<file path="src/rtl/ccff_loader_pkg.sv">
// Shared types and default sizing for the configuration-chain loader.
package ccff_loader_pkg;

    localparam int unsigned DEF_WORD_W    = 8;
    localparam int unsigned DEF_CHAIN_LEN = 1024;
    localparam int unsigned DEF_STALL_MAX = 255;

    typedef enum logic [2:0] {
        StIdle,
        StFetch,
        StShift,
        StDone,
        StErr
    } state_e;

endpackage

</file>
<file path="src/rtl/ccff_stall_timer.sv">
// Counts FETCH cycles spent waiting for a bitstream word.
module ccff_stall_timer #(
    parameter int unsigned MAX = 255
) (
    input  logic clk,
    input  logic rst,
    input  logic clr,
    input  logic en,
    output logic at_max
);

    localparam int unsigned CW = $clog2(MAX + 1);

    logic [CW-1:0] cnt_q;

    always_ff @(posedge clk or posedge rst) begin
        if (rst) begin
            cnt_q <= '0;
        end else if (clr) begin
            cnt_q <= '0;
        end else if (en && !at_max) begin
            cnt_q <= cnt_q + 1'b1;
        end
    end

    // High when one more counted cycle brings the total to MAX.
    assign at_max = (cnt_q == CW'(MAX - 1));

endmodule

</file>
<file path="src/rtl/ccff_loader.sv">
// Streams bitstream words LSB-first into the fabric configuration chain.
module ccff_loader
    import ccff_loader_pkg::*;
#(
    parameter int unsigned WORD_W    = DEF_WORD_W,
    parameter int unsigned CHAIN_LEN = DEF_CHAIN_LEN,
    parameter int unsigned STALL_MAX = DEF_STALL_MAX
) (
    input  logic              prog_clk,
    input  logic              prog_reset,
    input  logic              start,
    input  logic [WORD_W-1:0] word_data,
    input  logic              word_valid,
    output logic              word_ready,
    output logic              ccff_head,
    output logic              shift_en,
    output logic              busy,
    output logic              done,
    output logic              err
);

    localparam int unsigned CNT_W = $clog2(CHAIN_LEN + 1);
    localparam int unsigned IDX_W = (WORD_W > 1) ? $clog2(WORD_W) : 1;

    state_e            state_q, state_d;
    logic [CNT_W-1:0]  bit_cnt_q, bit_cnt_d;
    logic [IDX_W-1:0]  bit_idx_q, bit_idx_d;
    logic [WORD_W-1:0] sreg_q, sreg_d;
    logic              tmr_clr, tmr_en, tmr_max;
    logic              last_bit, chain_last;

    assign last_bit   = (bit_idx_q == IDX_W'(WORD_W - 1));
    assign chain_last = (bit_cnt_q == CNT_W'(CHAIN_LEN - 1));

    ccff_stall_timer #(
        .MAX (STALL_MAX)
    ) u_stall_timer (
        .clk    (prog_clk),
        .rst    (prog_reset),
        .clr    (tmr_clr),
        .en     (tmr_en),
        .at_max (tmr_max)
    );

    always_ff @(posedge prog_clk or posedge prog_reset) begin
        if (prog_reset) begin
            state_q   <= StIdle;
            bit_cnt_q <= '0;
            bit_idx_q <= '0;
            sreg_q    <= '0;
        end else begin
            state_q   <= state_d;
            bit_cnt_q <= bit_cnt_d;
            bit_idx_q <= bit_idx_d;
            sreg_q    <= sreg_d;
        end
    end

    always_comb begin
        state_d    = state_q;
        bit_cnt_d  = bit_cnt_q;
        bit_idx_d  = bit_idx_q;
        sreg_d     = sreg_q;
        tmr_clr    = 1'b0;
        tmr_en     = 1'b0;
        word_ready = 1'b0;
        ccff_head  = 1'b0;
        shift_en   = 1'b0;
        busy       = 1'b0;
        done       = 1'b0;
        err        = 1'b0;

        unique case (state_q)
            StIdle, StDone, StErr: begin
                done = (state_q == StDone);
                err  = (state_q == StErr);
                if (start) begin
                    state_d   = StFetch;
                    bit_cnt_d = '0;
                    bit_idx_d = '0;
                    tmr_clr   = 1'b1;
                end
            end
            StFetch: begin
                busy       = 1'b1;
                word_ready = 1'b1;
                if (word_valid) begin
                    state_d   = StShift;
                    sreg_d    = word_data;
                    bit_idx_d = '0;
                    tmr_clr   = 1'b1;
                end else begin
                    tmr_en = 1'b1;
                    if (tmr_max) begin
                        state_d = StErr;
                    end
                end
            end
            StShift: begin
                busy       = 1'b1;
                shift_en   = 1'b1;
                ccff_head  = sreg_q[0];
                // Refill on the last bit so consecutive words shift without a bubble.
                word_ready = last_bit && !chain_last;
                bit_cnt_d  = bit_cnt_q + 1'b1;
                bit_idx_d  = bit_idx_q + 1'b1;
                sreg_d     = sreg_q >> 1;
                if (chain_last) begin
                    state_d = StDone;
                end else if (last_bit) begin
                    bit_idx_d = '0;
                    if (word_valid) begin
                        sreg_d  = word_data;
                        tmr_clr = 1'b1;
                    end else begin
                        state_d = StFetch;
                    end
                end
            end
            default: state_d = StIdle;
        endcase
    end

endmodule
</file>
<file path="config.mk">
export PLATFORM = ihp-sg13g2
export DESIGN_NAME = ccff_loader
export DESIGN_NICKNAME = d
export VERILOG_FILES = /design/src/rtl/ccff_loader_pkg.sv /design/src/rtl/ccff_stall_timer.sv /design/src/rtl/ccff_loader.sv
export SDC_FILE = /design/constraint.sdc
export NUM_CORES = 1
export LEC_CHECK = 0
export BUFFER_PORTS_ARGS = -buffer_cell sg13g2_buf_4
export CORE_MARGIN = 22
export CORE_UTILIZATION = 60
export DETAILED_ROUTE_END_ITERATION = 10
export PLACE_DENSITY = 0.79
export SETUP_SLACK_MARGIN = 0.1
export SYNTH_ARGS = -nofsm -noshare
export SYNTH_HDL_FRONTEND = slang
export SYNTH_SLANG_ARGS = --single-unit
</file>
<file path="constraint.sdc">
create_clock -name prog_clk -period 1.5 [get_ports prog_clk]
set_clock_uncertainty 0.15 [all_clocks]
set_input_delay 0.15 -clock prog_clk [delete_from_list [all_inputs] [get_ports prog_clk]]
set_output_delay 0.15 -clock prog_clk [all_outputs]
set_load 0.005 [all_outputs]
</file>
# Yosys cells after proc, flatten, opt, wreduce, memory -nomap -nowiden
# Cells that the tools add are included.
dict set report op_classes {
  mul 0
  div_mod_pow 0
  muxes 34
  n_eq_ne 12
  n_bitwise 0
  n_reduce_logical 15
  n_shift 0
  magnitude_cmp 0
  n_addsub 3
}
# cell count
set ops {}
lappend ops {{2-to-1 mux 8 bit} 6}
lappend ops {{2-to-1 mux 3 bit} 10}
lappend ops {{one-hot mux 11 bit (2 select lines)} 1}
lappend ops {{one-hot mux 3 bit (3 select lines)} 2}
lappend ops {{one-hot mux 8 bit (2 select lines)} 1}
lappend ops {{adder 11 x 1 -> 11 bit, second input constant} 1}
lappend ops {{== test 11 x 10 -> 1 bit, second input constant} 1}
lappend ops {{2-to-1 mux 1 bit} 11}
lappend ops {{2-to-1 mux 11 bit} 1}
lappend ops {{adder 8 x 1 -> 8 bit, second input constant} 1}
lappend ops {{== test 8 bit, second input constant} 1}
lappend ops {{== test 3 x 2 -> 1 bit, second input constant} 2}
lappend ops {{== test 3 bit, second input constant} 2}
lappend ops {{inequality test 3 bit, second input constant} 2}
lappend ops {{nonzero test 2 bit} 3}
lappend ops {{inequality test 2 bit, second input constant} 2}
lappend ops {{AND reduction 2 bit} 2}
lappend ops {{AND reduction 4 bit} 1}
lappend ops {{adder 3 x 1 -> 3 bit, second input constant} 1}
lappend ops {{== test 3 x 1 -> 1 bit, second input constant} 1}
lappend ops {{logical NOT 3 bit} 1}
lappend ops {{inequality test 3 x 2 -> 1 bit, second input constant} 1}
lappend ops {{one-hot mux 1 bit (3 select lines)} 1}
lappend ops {{AND reduction 3 bit} 1}
lappend ops {{6 further kinds} 8}
dict set report totals {
  latchBits 0
  ram_bits 0
  wordCells 69
  rom_bits 0
  memories 0
  ff_bits 33
}

# Logic depth before layout (Yosys ltp)
# Gate-level depths: netlist (run 1).
dict set report logic_depth {
  ltp_word 5
  ltp_mapped 6
}

# By module
# Synthesis (run 1) repeated with hierarchy kept, for this count alone.
dict set report hier_totals {
  hier_cells 207
  hier_area_um2 3289.4
}
# module area_each_um2 cells_each n_inst seq_area_each_um2
set modules_own_cells {}
lappend modules_own_cells {ccff_loader 2554.6 164 1 1224.7}
lappend modules_own_cells {ccff_stall_timer 734.8 43 1 391.9}

# Worst setup path before layout (run 1)
# No wires, ideal clock.
dict set report synth_timing {
  path_type {register to register}
  start {reg bit_cnt_q[0]}
  end {reg sreg_q[0]}
  arrival_ps 955
  n_path_buf 0
  stages_incl_launch_ff 5
  required_ps 1212
  setup_slack_ps 257
  cell_sequence {dfrbpq_1 nand4_1 nor4_2 nor2_2 a221oi_1}
}
dict set report synth_via {
  elab_chain_len 3
}
# element line
set synth_lines {}
lappend synth_lines {{start, declared} ccff_loader.sv:26} ;# logic [CNT_W-1:0] bit_cnt_q, bit_cnt_d;
lappend synth_lines {{start signal, assigned} ccff_loader.sv:53} ;# bit_cnt_q <= bit_cnt_d;
lappend synth_lines {{== test 11 x 10 -> 1 bit} ccff_loader.sv:33} ;# assign chain_last = (bit_cnt_q == CNT_W'(CHAIN_LEN - 1));
lappend synth_lines {{2-to-1 mux 8 bit} ccff_loader.sv:108} ;# if (chain_last) begin
lappend synth_lines {{one-hot mux 8 bit (2 select lines)} ccff_loader.sv:73} ;# unique case (state_q)
lappend synth_lines {{end signal, assigned} ccff_loader.sv:55} ;# sreg_q <= sreg_d;
lappend synth_lines {{end, declared} ccff_loader.sv:28} ;# logic [WORD_W-1:0] sreg_q, sreg_d;
# Every way passes these cells.
# A chain may end at the register's enable or synchronous reset.

# Worst setup path in the final report (run 1)
dict set report layout_timing {
  start {reg bit_cnt_q[2]}
  end {out word_ready}
}
dict set report layout_via {
  elab_chain_len 4
}
# element line
set layout_lines {}
lappend layout_lines {{== test 11 x 10 -> 1 bit} ccff_loader.sv:33}
lappend layout_lines {{logical NOT 1 bit} ccff_loader.sv:104} ;# word_ready = last_bit && !chain_last;
lappend layout_lines {{logical AND 1 bit} ccff_loader.sv:104}
lappend layout_lines {{one-hot mux 1 bit (2 select lines)} ccff_loader.sv:73}
lappend layout_lines {{end, declared} ccff_loader.sv:14} ;# output logic word_ready,
# Every way passes these cells.

==> results of run 1 <==
==> report_power, final <==
group | internal [mW] | total (mW) | switching [mW]
combinational | 0.506 | 1.10 | 0.594
clock | 0.233 | 0.451 | 0.217
sequential | 1.47 | 1.58 | 0.110
total | 2.21 | 3.14 | 0.921
==> kinds of logic (layout without fill, tap and decap cells) <==
group                     count (synthesis)  in the layout  synth area share [%]
AOI/OAI and AO/OA                        61             61                 17.30
xor gates and xnor gates                  5              5                 1.945
buffers and inverters                    37            101                 6.126
DFF                                      33             33                 43.32
muxes                                     7              7                 3.403
and+or+nand+nor                         108            108                 27.91
==> metrics by stage <==
| step | util (%) | area, µm² | instances |
|---|---|---|---|
| finish | 75.24 | 4478 | 315 |
| global route | 75.24 | 4478 | 315 |
| CTS | 74.33 | 4424 | 310 |
| detailed placement | 68.66 | 4086 | 282 |
| global placement | 68.66 | 4086 | 282 |
| floorplan | - | 3732 | 251 |
==> cell usage after synthesis <==
master / instances / area [µm²]
mux2_1: 7 / 127.0
nor2_1: 18 / 130.6
or2_2: 3 / 32.66
nand3_1: 8 / 72.58
a221oi_1: 7 / 101.6
and2_1: 2 / 18.14
a21o_1: 12 / 152.4
a22oi_1: 3 / 32.55
nor3_1: 7 / 63.50
xor2_1: 3 / 43.55
nand3b_1: 5 / 63.50
a21oi_2: 1 / 14.52
nand2b_1: 7 / 63.50
nor4_1: 3 / 32.66
buf_2: 3 / 27.22
nor2b_1: 7 / 63.50
and4_1: 2 / 29.03
or3_2: 2 / 29.03
or3_1: 11 / 139.7
inv_1: 25 / 136.1
nor4_2: 1 / 21.77
or2_1: 11 / 99.79
xnor2_1: 2 / 29.03
buf_1: 9 / 65.32
dfrbpq_1: 33 / 1617
or4_1: 1 / 14.52
nand4_1: 5 / 54.43
nor2_2: 1 / 10.89
o21ai_1: 22 / 199.6
a21oi_1: 16 / 145.2
nand2_1: 14 / 101.6
==> critical path, delay by kind of cell (launching register included) <==
family / cells / cell delay [ns]
AOI/OAI and AO/OA: 1 / 0.06
buffers and inverters: 2 / 0.20
DFF: 1 / 0.20
and+or+nand+nor: 3 / 0.43
==> timing repair <==
action	CTS	global route
pin swaps	2	8
hold endpoints to repair	8	0
setup buffers	4	5
setup endpoints to repair	17	22
hold buffers	8	0
resized for setup	4	7
==> final cells by class <==
class	instances	area, µm²
clock buffer	9	130.6
sequential	33	1628
timing repair buffer	60	647.7
clock inverter	7	38.10
inverter	25	137.9
multi-input combinational	181	1896
fill	272	1473
==> worst min-delay path by stage <==
stage	startpoint	to	slack, ns
5_1_grt	prog_reset	u_stall_timer.cnt_q[0]$_DFFE_PP0P_	0.12
3_5_place_dp	sreg_q[7]$_DFFE_PP0P_	sreg_q[6]$_DFFE_PP0P_	0.15
6_report	word_valid	u_stall_timer.cnt_q[6]$_DFFE_PP0P_	0.10
3_3_place_gp	sreg_q[7]$_DFFE_PP0P_	sreg_q[6]$_DFFE_PP0P_	0.14
4_1_cts	start	state_q[1]$_DFFE_PP0P_	0.09
2_1_floorplan	word_data[0]	sreg_q[0]$_DFFE_PP0P_	0.11
==> metal layers <==
metal / GRT usage (%) / up-vias / share of wire (%)
Metal4: 0 / 0 / 1.5
Metal5: 0 / - / 0
Metal2: 16.30 / 884 / 54
Metal3: 9.638 / 25 / 44
Metal1: - / 1019 / -
==> flip-flops by register name, indices dropped and copies added, names as in the netlist <==
signal	flops
state_q	3
bit_idx_q	3
u_stall_timer.cnt_q	8
bit_cnt_q	11
sreg_q	8
==> impl_results.md, run 1 <==
* Post-Syn Area at 0.003732 mm²
* Die height at between 100 and 150 µm
* Maximum vdd drop at 0.005801 V
* HPWL Detailed at 4856 µm
* Initial DRC Count at between 100 and 150
* Drc violations at 0
* Routed wire length at 6837 µm
* Avg WL per Cell at 21.70 µm
* # port buffers at 17
* Slew Viols, Final at 0
* Synth Instances at approximately 250
* Crit path max fanout at 4
* HP Class: input port to flop
* Initial Util at a little over three fifths
* Slowest cell on crit path: dfrbpq_2
* Setup Viol. Count Final at 0
* Maximum operating frequency at roughly 710 MHz
* Total CTS buffers at 9
* Hold WS at 0.1011 ns
* Clk Tree Root Cell: buf_4
* Share of cells above drive strength 1 at about 17%
* Nets at roughly 320
* Die ar. at 0.01510 mm²
* Period utilization at 94.19%
* Clock Latency Late Sink at 0.22 ns
* Core area at 0.005951 mm²
* Commonest cells after routing, fill and taps aside: inv_1 (31), dfrbpq_1 (27), buf_4 (26), buf_1 (26), o21ai_1 (22)
* Antenna-violating nets left at 0
* GR Overflow Total at 0
* R2R depth at 7
* Worst-path cell chain: nand4_1 -> buf_2 -> nor4_2 -> or3_2 -> a21oi_2 -> buf_4
* Initial DRT Pass Iterations at 4
* Synth cell types at 31
* Mapped Nets at roughly 260
* Largest net degree at the start of global routing at 9
* Max cap viols at 0
* CP startpoint kind: flop
* Initial antenna violation count at 0
* R2R Path End: u_stall_timer.cnt_q[7]$_DFFE_PP0P_
* Via-per-instance ratio at 6.121
* Worst setup margin at between 0.08 and 0.09 ns
* CP arrival at 1.11 ns
* Antenna cells at 0
* Row count at 20
* Worst Path Class, Setup: flop to output pin
* CP Launch Point: bit_cnt_q[2]$_DFFE_PP0P_
* Leak pwr at around 120 nW
* Routed Metal4 length at 103 µm
* # IOs at 18
* Worst Setup End Kind: output pin
* Tmin final at 1.413 ns
* Vias in the first global route at 1,903
* Setup tns final at 0 ns
* First-pass GRT wire length at 10,930 µm
* Crit path capture: word_ready
* Tap cell instance count at 0
* Fraction of the yosys area taken by sequential cells at a little over two fifths
* Via count at between 1,500 and 2,000
* Placement Setup Slack at 0.06581 ns
* Final hold vios at 0
* H-tree depth at 3
* Metal3 WL post-DR at 3033 µm
* Die width at 122.9 µm
* Status: finished, final reports clean
* CTS Buffer Depth at 2
* Pwr per Cell Area at 700.2 mW/mm²
* Post-Syn Area per Cell at 14.87 µm²
* Sink Count at 33
* Most common cell after layout, fill and taps aside: inv_1
* Worst slew pin tran at 0.2415 ns
* CP required at 1.20 ns
* Synth warn at 1
* Final Power at 3.135 mW
* GRT Total Usage at 6.274%
* CTS tree: built
* RePlAce Congestion at 0.4909
* Max-fanout violation count at 0
* RR Startpoint: bit_cnt_q[2]$_DFFE_PP0P_
* Slowest stage delay, CP at 0.20 ns
* R2R Setup Slk at 0.12 ns
* Metal2 WL at around 3700 µm
* RSZ-0062 raised after global routing: true
* Yosys reg bits at 33
* Relative slew slack at 90.37%
* Syn-to-layout area delta at 19.98%
* Reg clk slew, reported paths at approximately 0.04 ns
* Worst Hold Depth at 5
(Power assumes the default switching activity.)
==> inputs of run 2 (changes only) <==
- CORE_MARGIN: 22 -> default
- CTS_BUF_LIST: default -> sg13g2_buf_4
==> impl_results.md, run 2 (synthesis results as in run 1) <==
* Crit path max-delay family: simple AND/OR/NAND/NOR gates
* Sink Count at 33 (unchanged)
* Setup tns final at 0 ns (unchanged)
* Max-fanout violation count at 0 (unchanged)
* FILL cells at 245 (-9.9%)
* Metal3 WL post-DR at 2909 µm (-4.1%)
* Via count at 1,975 (+2.4%)
* Biggest regs: bit_cnt_q x11, sreg_q x8, u_stall_timer.cnt_q x8
* Worst-path cell chain: nand4_1 -> buf_2 -> nor4_2 -> or3_2 -> a21oi_2 -> buf_4
* Finished Core Util at 77.24% (+2.0 points)
* Initial DRC Count at 164 (+39%)
* Metal2 WL at 3761 µm (+1.6%)
* CP bufs+invs at 2 (unchanged)
* Final hold vios at 0 (unchanged)
* Initial Util at 63.10% (+0.38 points)
* Antenna-violating nets left at 0 (unchanged)
* H-tree depth at 3 (unchanged)
* Die ar. at 0.01297 mm² (-14%)
* Routed wire length at 6892 µm (+0.80%)
* CP required at 1.20 ns (about the same)
* Status: finished, final reports clean
* RSZ-0062 raised after global routing: true
* Max reg flops at 11 (unchanged)
* Slowest stage delay, CP at 0.21 ns (about the same)
* # IOs at 18 (unchanged)
* Antenna cells at 0 (unchanged)
* Die width at 113.9 µm (-7.3%)
* Period utilization at 93.63% (-0.56 points)
* Setup Viol. Count Final at 0 (unchanged)
* Worst Path Class, Setup: flop to output pin
* HP Class: input port to flop
* RePlAce Congestion at 0.4678 (-4.7%)
* Relative slew slack at 90.88% (+0.51 points)
* Nets at 326 (+1.2%)
* Max cap viols at 0 (unchanged)
* Final Power at 3.225 mW (+2.8%)
* Initial DRT Pass Iterations at 6 (+2)
* Drc violations at 0 (unchanged)
* Crit path max fanout at 4 (unchanged)
* CTS tree: built
* GR Overflow Total at 0 (unchanged)
* Commonest cells after routing, fill and taps aside: inv_1 (31), buf_1 (31), dfrbpq_1 (27), buf_4 (27), o21ai_1 (22)
* Die height at 113.9 µm (-7.3%)
* CP Launch Point: bit_cnt_q[1]$_DFFE_PP0P_
* HPWL Detailed at 4752 µm (-2.1%)
* CP startpoint kind: flop
* Worst Setup End Kind: output pin
* CP arrival at 1.10 ns (about the same)
* Vias in the first global route at 1,993 (+4.7%)
* Pwr per Cell Area at 705.8 mW/mm² (+0.81%)
* Top reg by flops: bit_cnt_q
* Slowest cell on crit path: dfrbpq_2
* # port buffers at 17 (unchanged)
* GRT Total Usage at 7.937% (+1.7 points)
* Share of cells above drive strength 1 at 16.61% (+0.11 points)
* Clk Tree Root Cell: buf_4
* Core area at 0.005915 mm² (-0.61%)
* Routed Metal4 length at 179 µm (+74%)
* RR Startpoint: bit_cnt_q[1]$_DFFE_PP0P_
* Slew Viols, Final at 0 (unchanged)
* Row count at 20 (unchanged)
* Via-per-instance ratio at 6.191 (+1.2%)
* Leak pwr at 115.1 nW (-2.6%)
* Largest net degree at the start of global routing at 9 (unchanged)
* Reg clk slew, reported paths at 0.04 ns (about the same)
* Hold WS at 0.09824 ns (-0.002910 ns)
* Worst setup margin at 0.09562 ns (+0.008464 ns)
* Clock Latency Late Sink at 0.22 ns (about the same)
* Worst slew pin tran at 0.2287 ns (-0.01284 ns)
* Maximum vdd drop at 0.004694 V (-19%)
* R2R Setup Slk at 0.14 ns (+0.02 ns)
* Syn-to-layout area delta at 22.41%
* Maximum operating frequency at 712.1 MHz (+0.60%)
* Tmin final at 1.404 ns (-0.008464 ns)
* CTS Buffer Depth at 2 (unchanged)
* Initial antenna violation count at 0 (unchanged)
* Worst hold start: start
* Avg WL per Cell at 21.61 µm (-0.46%)
* Placement Setup Slack at 0.1672 ns (+0.1014 ns)
* First-pass GRT wire length at 11,430 µm (+4.6%)
* Total CTS buffers at 9 (unchanged)
* Tap cell instance count at 0 (unchanged)
==> run 2: what timing repair did <==
action                     4_1_cts  5_1_grt
setup buffers                    9        4
hold endpoints to repair         8        0
hold buffers                     8        0
resized for setup                7       10
cloned                           0        0
setup endpoints to repair        4       23
pin swaps                        3        9
==> run 2: metal layers <==
metal / vias to the layer above / track usage [%] / part of all wire [%]
Metal4: 4 / 0 / 2.6
Metal2: 903 / 20.37 / 55
Metal1: 1028 / - / -
Metal3: 40 / 12.30 / 42
Metal5: - / 0 / 0.61
==> run 2: tightest hold or removal path, stage by stage <==
cell and delay (ns):
buf_4 0.07, nand2_1 0.09, nand4_1 0.07, o21ai_1 0.04
==> run 2: report_power, final <==
| group | internal (mW) | total (mW) | switching [mW] |
|---|---|---|---|
| clock | 0.234 | 0.456 | 0.223 |
| combinational | 0.566 | 1.19 | 0.626 |
| sequential | 1.48 | 1.58 | 0.0989 |
==> run 2: layout make-up <==
type	count	area (µm²)	area share (%)
clock inverter	7	38.10	0.8340
timing repair buffer	64	723.9	15.85
multi-input combinational	181	1911	41.82
sequential	33	1628	35.62
inverter	25	137.9	3.018
clock buffer	9	130.6	2.859
==> run 2: through the flow <==
stage	area (µm²)	cells
after floorplan	3732	251
after global placement	4079	282
after detailed placement	4079	282
after CTS	4478	315
after global routing	4569	319
final	4569	319
==> run 2: path summary, 6_finish.rpt <==
check / to / cells after the start
worst max-delay path: word_ready / 6
worst min-delay path: state_q[1]$_DFFE_PP0P_ / 4
worst max register to register: sreg_q[4]$_DFFE_PP0P_ / 7
worst min register to register: sreg_q[6]$_DFFE_PP0P_ / 2
max in group asynchronous: sreg_q[4]$_DFFE_PP0P_ / 3
min in group asynchronous: u_stall_timer.cnt_q[0]$_DFFE_PP0P_ / 2
